==> config.mk <==
export PLATFORM = asap7
export DESIGN_NAME = cu_mem_stage
export DESIGN_NICKNAME = d
export VERILOG_FILES = /design/src/rtl/cu_mem_stage.sv
export SDC_FILE = /design/constraint.sdc
export NUM_CORES = 1
export LEC_CHECK = 0
export ABC_AREA = 1
export BUFFER_PORTS_ARGS = -buffer_cell BUFx2_ASAP7_75t_R
export CORE_MARGIN = 1
export CORE_UTILIZATION = 50
export CORNER = TC
export CTS_CLUSTER_SIZE = 12
export DETAILED_ROUTE_END_ITERATION = 8
export GPL_TIMING_DRIVEN = 0
export PLACE_DENSITY_LB_ADDON = 0.1
export SLEW_MARGIN = 30
export SYNTH_ARGS = -nofsm -noshare
export SYNTH_HDL_FRONTEND = slang
export SYNTH_SLANG_ARGS = --single-unit
==> constraint.sdc <==
# times in ps, capacitances in fF
create_clock -name clk -period 760 [get_ports clk]
set_input_delay 38 -clock clk [delete_from_list [all_inputs] [get_ports clk]]
set_output_delay 38 -clock clk [all_outputs]
set_load 2 [all_outputs]
==> src/rtl/cu_mem_stage.sv <==
// MEM-stage control unit: decodes the EX opcode, runs one load/store at a time on the
// data-memory handshake, stalls upstream while waiting, and registers the WB controls.
module cu_mem_stage #(
  parameter int AW      = 32,
  parameter int DW      = 32,
  parameter int TIMEOUT = 16
) (
  input  logic          clk,
  input  logic          reset,
  input  logic          ex_valid,
  input  logic [6:0]    ex_opcode,
  input  logic [AW-1:0] ex_addr,
  input  logic [DW-1:0] ex_wdata,
  input  logic          flush,
  output logic          stall_out,
  output logic          mem_req,
  output logic          mem_we,
  output logic [AW-1:0] mem_addr,
  output logic [DW-1:0] mem_wdata,
  input  logic          mem_ack,
  input  logic [DW-1:0] mem_rdata,
  output logic          mem_err,
  output logic          wb_valid,
  output logic [6:0]    wb_opcode,
  output logic [DW-1:0] wb_data,
  output logic          wb_reg_write,
  output logic          wb_mem_to_reg
);

  localparam int CW = $clog2(TIMEOUT) + 1;

  localparam logic [6:0] OPC_LOAD   = 7'b0000011;
  localparam logic [6:0] OPC_STORE  = 7'b0100011;
  localparam logic [6:0] OPC_OP     = 7'b0110011;
  localparam logic [6:0] OPC_OPIMM  = 7'b0010011;
  localparam logic [6:0] OPC_LUI    = 7'b0110111;
  localparam logic [6:0] OPC_AUIPC  = 7'b0010111;
  localparam logic [6:0] OPC_JAL    = 7'b1101111;
  localparam logic [6:0] OPC_JALR   = 7'b1100111;
  localparam logic [6:0] OPC_BRANCH = 7'b1100011;

  typedef enum logic {S_IDLE, S_WAIT_ACK} state_t;

  state_t        r_state, w_state_next;
  logic [CW-1:0] r_cnt, w_cnt_next;
  logic [6:0]    r_op, w_op_next;
  logic          r_mem_req, w_mem_req_next;
  logic          r_mem_we, w_mem_we_next;
  logic [AW-1:0] r_mem_addr, w_mem_addr_next;
  logic [DW-1:0] r_mem_wdata, w_mem_wdata_next;
  logic          r_mem_err, w_mem_err_next;
  logic          r_wb_valid, w_wb_valid_next;
  logic [6:0]    r_wb_opcode, w_wb_opcode_next;
  logic [DW-1:0] r_wb_data, w_wb_data_next;
  logic          r_wb_rw, w_wb_rw_next;
  logic          r_wb_m2r, w_wb_m2r_next;

  logic w_is_mem, w_is_rw, w_is_known, w_accept;

  always_comb begin
    w_is_mem = (ex_opcode == OPC_LOAD) || (ex_opcode == OPC_STORE);
    w_is_rw  = (ex_opcode == OPC_OP)  || (ex_opcode == OPC_OPIMM) ||
               (ex_opcode == OPC_LUI) || (ex_opcode == OPC_AUIPC) ||
               (ex_opcode == OPC_JAL) || (ex_opcode == OPC_JALR);
    w_is_known = w_is_mem || w_is_rw || (ex_opcode == OPC_BRANCH);
    w_accept   = ex_valid && !flush && w_is_known;
  end

  always_comb begin
    w_state_next     = r_state;
    w_cnt_next       = r_cnt;
    w_op_next        = r_op;
    w_mem_req_next   = r_mem_req;
    w_mem_we_next    = r_mem_we;
    w_mem_addr_next  = r_mem_addr;
    w_mem_wdata_next = r_mem_wdata;
    w_mem_err_next   = 1'b0;
    w_wb_valid_next  = 1'b0;
    w_wb_opcode_next = 7'b0000000;
    w_wb_data_next   = '0;
    w_wb_rw_next     = 1'b0;
    w_wb_m2r_next    = 1'b0;

    case (r_state)
      S_IDLE: begin
        w_mem_req_next = 1'b0;
        if (w_accept) begin
          if (w_is_mem) begin
            w_op_next        = ex_opcode;
            w_mem_req_next   = 1'b1;
            w_mem_we_next    = (ex_opcode == OPC_STORE);
            w_mem_addr_next  = ex_addr;
            w_mem_wdata_next = ex_wdata;
            w_cnt_next       = '0;
            w_state_next     = S_WAIT_ACK;
          end else begin
            w_wb_valid_next  = 1'b1;
            w_wb_opcode_next = ex_opcode;
            w_wb_data_next   = ex_wdata;
            w_wb_rw_next     = w_is_rw;
          end
        end
      end
      S_WAIT_ACK: begin
        w_cnt_next = r_cnt + 1'b1;
        // ack is checked first so a same-cycle ack beats the timeout
        if (mem_ack) begin
          w_mem_req_next   = 1'b0;
          w_wb_valid_next  = 1'b1;
          w_wb_opcode_next = r_op;
          if (!r_mem_we) begin
            w_wb_data_next = mem_rdata;
            w_wb_rw_next   = 1'b1;
            w_wb_m2r_next  = 1'b1;
          end
          w_state_next = S_IDLE;
        end else if (r_cnt == CW'(TIMEOUT - 1)) begin
          w_mem_req_next = 1'b0;
          w_mem_err_next = 1'b1;
          w_state_next   = S_IDLE;
        end
      end
      default: w_state_next = S_IDLE;
    endcase
  end

  always_ff @(negedge clk or posedge reset) begin
    if (reset) begin
      r_state     <= S_IDLE;
      r_cnt       <= '0;
      r_op        <= '0;
      r_mem_req   <= 1'b0;
      r_mem_we    <= 1'b0;
      r_mem_addr  <= '0;
      r_mem_wdata <= '0;
      r_mem_err   <= 1'b0;
      r_wb_valid  <= 1'b0;
      r_wb_opcode <= '0;
      r_wb_data   <= '0;
      r_wb_rw     <= 1'b0;
      r_wb_m2r    <= 1'b0;
    end else begin
      r_state     <= w_state_next;
      r_cnt       <= w_cnt_next;
      r_op        <= w_op_next;
      r_mem_req   <= w_mem_req_next;
      r_mem_we    <= w_mem_we_next;
      r_mem_addr  <= w_mem_addr_next;
      r_mem_wdata <= w_mem_wdata_next;
      r_mem_err   <= w_mem_err_next;
      r_wb_valid  <= w_wb_valid_next;
      r_wb_opcode <= w_wb_opcode_next;
      r_wb_data   <= w_wb_data_next;
      r_wb_rw     <= w_wb_rw_next;
      r_wb_m2r    <= w_wb_m2r_next;
    end
  end

  assign stall_out     = (r_state == S_WAIT_ACK);
  assign mem_req       = r_mem_req;
  assign mem_we        = r_mem_we;
  assign mem_addr      = r_mem_addr;
  assign mem_wdata     = r_mem_wdata;
  assign mem_err       = r_mem_err;
  assign wb_valid      = r_wb_valid;
  assign wb_opcode     = r_wb_opcode;
  assign wb_data       = r_wb_data;
  assign wb_reg_write  = r_wb_rw;
  assign wb_mem_to_reg = r_wb_m2r;

endmodule

==> metrics.txt, run 1 <==
Power Total=0.000585 W; largest net degree at the start of global routing=44; Setup Fix Bufs, Post-CTS=0; R2R setup slack=484 ps; Worst Setup End Kind=primary output; DRT iter0 DRCs=94; post-synthesis sequential area ratio=0.564; wl on M2=539 um; vias in the first global route=6,731; GRT Overall Usage=0.107; Post-synth top cells=149 x INVx1, 122 x DFFASRHQNx1, 113 x OAI21x1; Post-Syn Instances=558; Worst slew margin=0.669; CTS resizes=0; Synth Register Bits=122; total I/O pin count=218; ANT cells=0; R2R cell count=7; ANT nets after route=0; Final HPWL DP=1.43 mm; CP delay by family, top=flip-flops; RR Endpoint=wb_data[24]; worst-margin pin slew=106 ps; detailed-routed wire length on M4=249 um; width of the die=14.8 um; Slew Limit Fails=0; fill count=898; final instance area=118 um2; placed instance area=107 um2; Crit Path Max Fanout=6; nets@finish=1,147; final weighted congestion in routability-driven placement=0.580; CTS clk-pin slew, worst paths=9 ps; Worst setup SP type=flip-flop; worst skew pair latency=93 ps; row count=47; CTS Buffer Depth=2; H-tree Lvls=4; worst path cell trace=INVx3 -> BUFx2; DR DRC count=0; Net Sw Frac=0.326; mapped cell area=82.0 um2; CTS Root Cell=BUFx4; WL per Instance=1.61 um; Worst EP arrival=586 ps; layout cell share with drive strength beyond 1=0.273; Die Height=14.8 um; M3 WL=882 um; CTS tree=done; GR Overflow Total=0; drt via density=5.51; Starting Density=0.507; WL final=1.84 mm; die footprint=219 um2; CTS Hold Buffers Added=0; dominant cells by area after synthesis=DFFASRHQNx1 56%, OAI21x1 16%, NAND2x1 12%; Lkg Pwr=94.5 nW; outcome=complete, no violations; slowest CP cell=DFFASRHQNx1; Peak VDD IR=1.90 mV; top-count cell post-synth=INVx1; switching pwr=0.000191 W; Worst Hold Depth=1; Buf+Inv Stages, Crit Path=2; Worst Skew=6.58 ps; P&R area growth vs syn=44.2%; Yosys top cell area share=0.564; Sink Count=122; Pre-antenna DRT Iters=3; core footprint=162 um2; WP data required=722 ps; Comb power frac=0.137; max incr delay on CP=66 ps; port buffer count=217; post-synth top area cell=DFFASRHQNx1; Worst Hold Margin=55.8 ps; first-pass GRT wire length=2.93 mm; final number of setup-violating endpoints=0; Worst Setup EP=stall_out; internal power=0.000394 W; Worst Hold Class=flip-flop to flip-flop; Util after Layout=0.731; Num CTS Buffers=17; Synth Flop Type=DFFASRHQNx1; syn avg cell area=0.147 um2; Cell variety after synth=24; sequential share of power=0.324; RSZ-0062 raised after global routing=false; Clk pwr share=0.540; pwr/cell area=4950 mW/mm2; Crit. Startpoint=stall_out; final hold vios=0; Levels on crit path=2; crit path kind=flip-flop to primary output; Vias=6,316; maxcap violations=0; Ys Warns=1; r2r startpoint=stall_out; FFs w/ async S/R, synth=1.00
[worst register-to-register path: stages, from the launching register on]
cell and delay (ps):
DFFASRHQNx1 64, INVx3 19, NOR2x1 23, INVx2 16, AOI21x1 24, OAI21x1 44
BUFx6f 44, OAI21x1 18
[metrics by stage]
step	std cells	setup slack [ps]	setup TNS (ps)
floorplan	679	14.5	0
global placement	990	-90.1	-10097
detailed placement	993	106	0
CTS	1146	134	0
global route	1146	125	0
finish	1146	136	0
[per-layer routing]
| layer | part of all wire | GRT usage | up-vias |
|---|---|---|---|
| M1 | - | - | 2477 |
| M2 | 0.29 | 0.188 | 3179 |
| M3 | 0.48 | 0.206 | 478 |
| M4 | 0.14 | 0.0637 | 182 |
| M5 | 0.094 | 0.0753 | 0 |
| M6 | 0 | 0 | 0 |
| M7 | 0 | 0 | - |
[worst min path at each step]
stage,startpoint,endpoint,slack (ps)
detailed placement,r_cnt[4],r_cnt[4],56
finish,mem_addr[1],mem_addr[1],56
global placement,r_cnt[4],r_cnt[4],56
global route,mem_addr[28],mem_addr[28],57
floorplan,r_cnt[4],r_cnt[4],54
CTS,r_cnt[4],r_cnt[4],56
[power by group through the flow]
stage          registers [W]   logic, W  clock network (W)
2_1_floorplan       0.000190  0.0000455          0.0000367
3_3_place_gp        0.000192  0.0000771          0.0000367
3_5_place_dp        0.000191  0.0000801          0.0000367
4_1_cts             0.000189  0.0000804           0.000318
5_1_grt             0.000190  0.0000844           0.000335
6_report            0.000189  0.0000799           0.000316
[final cells by class]
cell class	instances	area (um2)	area share
multi-input cells	259	26.8	0.226
clock inverters	130	5.83	0.0493
clock buffers	24	5.50	0.0465
inverters	154	6.94	0.0587
well taps	94	2.74	0.0232
plain buffers	21	1.97	0.0166
tie cells	122	5.34	0.0451
repair buffers	220	16.9	0.143
flip-flops and latches	122	46.2	0.391
[cell families after synthesis]
logic type,Yosys count,synth area share
AOI/OAI and AO/OA,116,0.166
xor gates and xnor gates,2,0.00391
buffers and inverters,176,0.109
DFF,122,0.564
other,1,0.000534
and+or+nand+nor,141,0.157
[cells in the final DEF, fill, tap and decap left out]
| master | count |
|---|---|
| BUFx2 | 224 |
| BUFx3 | 10 |
| XOR2x2 | 2 |
| NAND3x2 | 1 |
| BUFx4 | 1 |
| INVx4 | 1 |
| NAND2x2 | 2 |
| INVx5 | 1 |
| INVx1 | 272 |
| BUFx6f | 4 |
| BUFx16f | 2 |
| INVx3 | 7 |
| INVx2 | 3 |
| NAND2x1 | 108 |
| AND3x1 | 1 |
| NOR2x2 | 2 |
| OAI22x1 | 2 |
| TIEHIx1 | 122 |
| AOI21x1 | 1 |
| NOR3x1 | 1 |
| AND2x2 | 2 |
| BUFx10 | 20 |
| NOR2x1 | 15 |
| OR2x2 | 1 |
| OR3x1 | 7 |
| OR4x1 | 1 |
| BUFx24 | 4 |
| DFFASRHQNx1 | 122 |
| OAI21x1 | 113 |
Power figures use the tool's default switching activity.
==> run 2: changes to the inputs <==
--- a/config.mk
+++ b/config.mk
@@ -8,7 +8,7 @@
 export ABC_AREA = 1
 export BUFFER_PORTS_ARGS = -buffer_cell BUFx2_ASAP7_75t_R
 export CORE_MARGIN = 1
-export CORE_UTILIZATION = 50
+export CORE_UTILIZATION = 47
 export CORNER = TC
 export CTS_CLUSTER_SIZE = 12
 export DETAILED_ROUTE_END_ITERATION = 8
==> constraint.sdc (replaced) <==
# times in ps, capacitances in fF
create_clock -name clk -period 510 [get_ports clk]
set_input_delay 25.5 -clock clk [delete_from_list [all_inputs] [get_ports clk]]
set_output_delay 25.5 -clock clk [all_outputs]
set_load 2 [all_outputs]
==> run 2 against run 1 <==
Non-clock buffer count is 1 lower. Hold slack got worse by 0.32 ps. Sequential cell count unchanged. Die area grew 5.5%. Sequential share of layout area barely moved. Routed wire length grew 0.27%. Cell count barely moved. Largest cell class unchanged. Highest routed layer unchanged.
==> metrics.txt, run 2 (same netlist as run 1, synthesis figures left out) <==
final weighted congestion in routability-driven placement=0.581 (was 0.580); Worst Skew=6.90 ps (was 6.58 ps); Lkg Pwr=94.2 nW (was 94.5 nW); Starting Density=0.480 (was 0.507); total negative slack=0 ps (unchanged); H-tree Lvls=4 (unchanged); Final HPWL DP=1.43 mm (about the same); Setup Fix Bufs, Post-CTS=0 (unchanged); crit path kind=flip-flop to primary output (unchanged); first-pass GRT wire length=2.98 mm (was 2.93 mm); CP delay by family, top=flip-flops (unchanged); CTS clk-pin slew, worst paths=11 ps (was 9 ps); Util after Layout=0.692 (was 0.731); nets@finish=1,146 (was 1,147); DRT iter0 DRCs=78 (was 94); drt via density=5.55 (was 5.51); Pre-antenna DRT Iters=4 (was 3); core footprint=171 um2 (was 162 um2); row count=48 (was 47); Worst Setup End Kind=primary output (unchanged); worst skew pair latency=94 ps (was 93 ps); total I/O pin count=218 (unchanged); max incr delay on CP=66 ps (about the same); P&R area growth vs syn=44.1% (was 44.2%); width of the die=15.2 um (was 14.8 um); RSZ-0062 raised after global routing=false (unchanged); Die Height=15.2 um (was 14.8 um); WL final=1.85 mm (was 1.84 mm); largest net degree at the start of global routing=55 (was 44); CTS Hold Buffers Added=0 (unchanged); Hold Startpoint=r_op[0] (was mem_addr[1]); Buf+Inv Stages, Crit Path=2 (unchanged); layout cell share with drive strength beyond 1=0.272 (was 0.273); RR Endpoint=wb_data[7] (was wb_data[24]); Worst Hold Class=flip-flop to flip-flop (unchanged); CTS resizes=0 (unchanged); Cells after DPL=994 (was 993); CTS tree=done (unchanged); WL per Instance=1.61 um (about the same); Crit Path Max Fanout=6 (unchanged); Worst EP arrival=462 ps (was 586 ps); most frequent cells in the layout=272 x INVx1, 224 x BUFx2, 122 x DFFASRHQNx1, 122 x TIEHIx1, 113 x OAI21x1 (unchanged); R2R setup slack=235 ps (was 484 ps); pwr/cell area=7380 mW/mm2 (was 4950 mW/mm2); Worst slew margin=0.655 (was 0.669); Worst Hold Depth=1 (unchanged); final hold vios=0 (unchanged); GRT Overall Usage=0.101 (was 0.107); most common library cell in the layout ignoring fill and taps=INVx1 (unchanged); port buffer count=217 (unchanged); ANT cells=0 (unchanged); die footprint=231 um2 (was 219 um2); slowest CP cell=DFFASRHQNx1 (unchanged); Hold EP=wb_opcode[0] (was mem_addr[1]); WP data required=485 ps (was 722 ps); Peak VDD IR=3.15 mV (was 1.90 mV); GR Overflow Total=0 (unchanged); R2R cell count=7 (unchanged); Sink Count=122 (unchanged); Worst setup SP type=flip-flop (unchanged); vias in the first global route=6,776 (was 6,731); outcome=complete, no violations (unchanged); fill count=954 (was 898); CTS Root Cell=BUFx4 (unchanged); final non-filler cell total=1,147 (was 1,146); final number of setup-violating endpoints=0 (unchanged); r2r startpoint=stall_out (unchanged); DR DRC count=0 (unchanged); Slew Limit Fails=0 (unchanged); worst-margin pin slew=110 ps (was 106 ps); Vias=6,369 (was 6,316); ANT nets after route=0 (unchanged); Num CTS Buffers=17 (unchanged); maxcap violations=0 (unchanged); worst path cell trace=INVx3 -> BUFx2 (unchanged); CTS Buffer Depth=2 (unchanged)
run 2: layout make-up:
| type | instances | area (um2) | share of cell area |
|---|---|---|---|
| Buffer | 21 | 1.97 | 0.0167 |
| Clock buffer | 24 | 5.50 | 0.0465 |
| Clock inverter | 130 | 5.83 | 0.0494 |
| Inverter | 154 | 6.95 | 0.0589 |
| Multi-Input combinational cell | 259 | 26.8 | 0.227 |
| Sequential cell | 122 | 46.2 | 0.392 |
| Tap cell | 96 | 2.80 | 0.0237 |
| Tie cell | 122 | 5.34 | 0.0452 |
| Timing Repair Buffer | 219 | 16.7 | 0.141 |
run 2: worst max-delay path by stage:
stage	from	end	slack, ps	depth (start not counted)
5_1_grt	stall_out	stall_out	14	2
2_1_floorplan	flush	wb_valid	43	8
3_5_place_dp	ex_opcode[3]	mem_wdata[1]	-7	9
3_3_place_gp	ex_opcode[3]	mem_wdata[1]	-2	9
6_report	stall_out	stall_out	23	2
4_1_cts	stall_out	stall_out	21	2
run 2: routing by layer:
metal / vias to the layer above / GRT usage / wire length [um]
M6: 0 / 0 / 0
M1: 2475 / - / -
M3: 474 / 0.195 / 893
M5: 0 / 0.0661 / 158
M7: - / 0 / 0
M2: 3242 / 0.184 / 555
M4: 178 / 0.0587 / 241
run 2: worst register-to-register path, stage by stage (launching register included):
cell and delay, ps:
DFFASRHQNx1 64, INVx3 19, NOR2x1 22, INVx2 16, AOI21x1 23, OAI21x1 45, BUFx6f 44, OAI21x1 19
run 2: metrics by stage:
| step | hold slack [ps] | worst slack, ps | instance area, um2 | power [W] |
|---|---|---|---|---|
| floorplan | 53.9 | 42.5 | 87.3 | 0.000406 |
| global placement | 55.6 | -2.04 | 106 | 0.000455 |
| detailed placement | 56.6 | -7.23 | 107 | 0.000459 |
| CTS | 54.2 | 21.1 | 118 | 0.000875 |
| global route | 55.9 | 14.4 | 118 | 0.000908 |
| finish | 55.5 | 22.8 | 118 | 0.000872 |
run 2: report_power, final:
group	internal [W]	total, W	switching [W]
logic	0.0000537	0.000118	0.0000644
clock network	0.000274	0.000472	0.000198
registers	0.000259	0.000282	0.0000226
==> run 3: changes to the inputs <==
--- a/config.mk
+++ b/config.mk
@@ -13,7 +13,7 @@
 export CTS_CLUSTER_SIZE = 12
 export DETAILED_ROUTE_END_ITERATION = 8
 export GPL_TIMING_DRIVEN = 0
-export PLACE_DENSITY_LB_ADDON = 0.1
+export PLACE_DENSITY = 0.91
 export SLEW_MARGIN = 30
 export SYNTH_ARGS = -nofsm -noshare
 export SYNTH_HDL_FRONTEND = slang
==> run 3 against run 2 <==
Clock skew down 0.21 ps. Register-to-register slack worse by 6 ps. Non-clock buffer count unchanged.
==> metrics.txt, run 3 (same netlist as run 1, synthesis figures left out) <==
outcome=complete, no violations (unchanged); final hold vios=0 (unchanged); final weighted congestion in routability-driven placement=0.571 (was 0.581); drt via density=5.56 (was 5.55); Worst EP arrival=464 ps (was 462 ps); Setup Fix Bufs, Post-CTS=0 (unchanged); final number of setup-violating endpoints=0 (unchanged); ANT nets after route=0 (unchanged); Buf+Inv Stages, Crit Path=2 (unchanged); Worst Setup End Kind=primary output (unchanged); layout cell share with drive strength beyond 1=0.272 (about the same); Crit Path Max Fanout=6 (unchanged); row count=48 (unchanged); RR Endpoint=wb_data[3] (was wb_data[7]); GRT Overall Usage=0.102 (was 0.101); M3 WL=851 um (was 893 um); wl on M2=564 um (was 555 um); pre-CTS WS=-6.81 ps (was -7.23 ps); Sink Count=122 (unchanged); sequential cell area=46.2 um2 (unchanged); Worst Skew=6.69 ps (was 6.90 ps); CTS clk-pin slew, worst paths=10 ps (was 11 ps); detailed-routed wire length on M4=298 um (was 241 um); Worst setup SP type=flip-flop (unchanged); Hold EP=mem_wdata[28] (was wb_opcode[0]); ANT cells=0 (unchanged); Final HPWL DP=1.40 mm (was 1.43 mm); WL final=1.87 mm (was 1.85 mm); port buffer count=217 (unchanged); Num CTS Buffers=17 (unchanged); worst path cell trace=INVx3 -> BUFx2 (unchanged); H-tree Lvls=4 (unchanged); width of the die=15.2 um (unchanged); Lkg Pwr=95.5 nW (was 94.2 nW); Worst Hold Depth=1 (unchanged); CTS tree=done (unchanged); CTS Buffer Depth=2 (unchanged); worst skew pair latency=94 ps (about the same); M4 usage=0.0728 (was 0.0587); nets@finish=1,146 (unchanged); total I/O pin count=218 (unchanged); Worst Hold Class=flip-flop to flip-flop (unchanged); WL per Instance=1.63 um (was 1.61 um); r2r startpoint=stall_out (unchanged); CP delay by family, top=flip-flops (unchanged); most common library cell in the layout ignoring fill and taps=INVx1 (unchanged); CTS Root Cell=BUFx4 (unchanged); R2R cell count=7 (unchanged); R2R setup slack=229 ps (was 235 ps); Worst slew margin=0.653 (was 0.655); largest net degree at the start of global routing=51 (was 55); die footprint=231 um2 (unchanged); footprint of the multi-input gates=26.8 um2 (unchanged); Pre-antenna DRT Iters=4 (unchanged); Hold Startpoint=mem_wdata[28] (was r_op[0]); crit path kind=flip-flop to primary output (unchanged); pwr/cell area=7730 mW/mm2 (was 7380 mW/mm2); CTS resizes=0 (unchanged); WP data required=485 ps (about the same); vias in the first global route=6,640 (was 6,776); Peak VDD IR=3.01 mV (was 3.15 mV); Slew Limit Fails=0 (unchanged); DRT iter0 DRCs=101 (was 78); maxcap violations=0 (unchanged); Starting Density=0.480 (unchanged); slowest CP cell=DFFASRHQNx1 (unchanged); Setup WS post-layout=20.4 ps (was 22.8 ps); DR DRC count=0 (unchanged); Die Height=15.2 um (unchanged); GRT busiest layer=M2 (was M3); M2 GRT Util=0.189 (was 0.184); GR Overflow Total=0 (unchanged); most frequent cells in the layout=271 x INVx1, 224 x BUFx2, 122 x DFFASRHQNx1, 122 x TIEHIx1, 113 x OAI21x1 (was 272 x INVx1, 224 x BUFx2, 122 x DFFASRHQNx1, 122 x TIEHIx1, 113 x OAI21x1); core footprint=171 um2 (unchanged); fill count=868 (was 954); Levels on crit path=2 (unchanged); M3 Use GR=0.186 (was 0.195); total negative slack=0 ps (unchanged); max incr delay on CP=67 ps (was 66 ps); CTS Hold Buffers Added=0 (unchanged); worst-margin pin slew=111 ps (was 110 ps); P&R area growth vs syn=44.9% (was 44.1%); first-pass GRT wire length=2.97 mm (was 2.98 mm); Vias=6,374 (was 6,369); RSZ-0062 raised after global routing=false (unchanged)
-- run 3: how the worst max path moves through the flow --
stage | startpoint | endpoint | slack, ps
after global routing | stall_out | stall_out | 11
final | stall_out | stall_out | 20
after global placement | ex_opcode[3] | mem_wdata[5] | -5
after detailed placement | flush | wb_data[5] | -7
after floorplan | flush | wb_valid | 43
after CTS | stall_out | stall_out | 18
-- run 3: power breakdown --
| part | internal (W) | switching [W] | total (W) | leakage, nW |
|---|---|---|---|---|
| Combinational | 0.0000534 | 0.0000649 | 0.000118 | 60.3 |
| Sequential | 0.000259 | 0.0000225 | 0.000282 | 21.7 |
| Clock | 0.000319 | 0.000200 | 0.000518 | 13.5 |
-- run 3: worst register-to-register path: stages (launching register included) --
cell and delay [ps]:
DFFASRHQNx1 65, INVx3 19, NOR2x1 23, INVx2 17, AOI21x1 23, OAI21x1 45, BUFx6f 41, OAI21x1 22
-- run 3: through the flow --
stage | utilization | instances | hold slack (ps) | instance area, um2 | power [W]
finish | 0.696 | 1146 | 55.8 | 119 | 0.000918
global route | 0.696 | 1146 | 57.5 | 119 | 0.000955
CTS | 0.696 | 1146 | 56.0 | 119 | 0.000921
detailed placement | 0.625 | 994 | 56.4 | 107 | 0.000459
global placement | 0.620 | 992 | 55.1 | 106 | 0.000455
floorplan | - | 679 | 53.9 | 87.3 | 0.000406
-- run 3: layer usage --
| metal | vias up | part of all wire |
|---|---|---|
| M7 | - | 0 |
| M6 | 0 | 0 |
| M5 | 0 | 0.082 |
| M4 | 163 | 0.16 |
| M3 | 531 | 0.46 |
| M2 | 3206 | 0.30 |
| M1 | 2474 | - |
-- run 3: final cells by class --
class | instances | area share
flip-flops and latches | 122 | 0.389
plain buffers | 21 | 0.0166
repair buffers | 219 | 0.140
well taps | 96 | 0.0236
tie cells | 122 | 0.0449
clock buffers | 27 | 0.0554
multi-input cells | 259 | 0.225
clock inverters | 126 | 0.0469
inverters | 154 | 0.0585
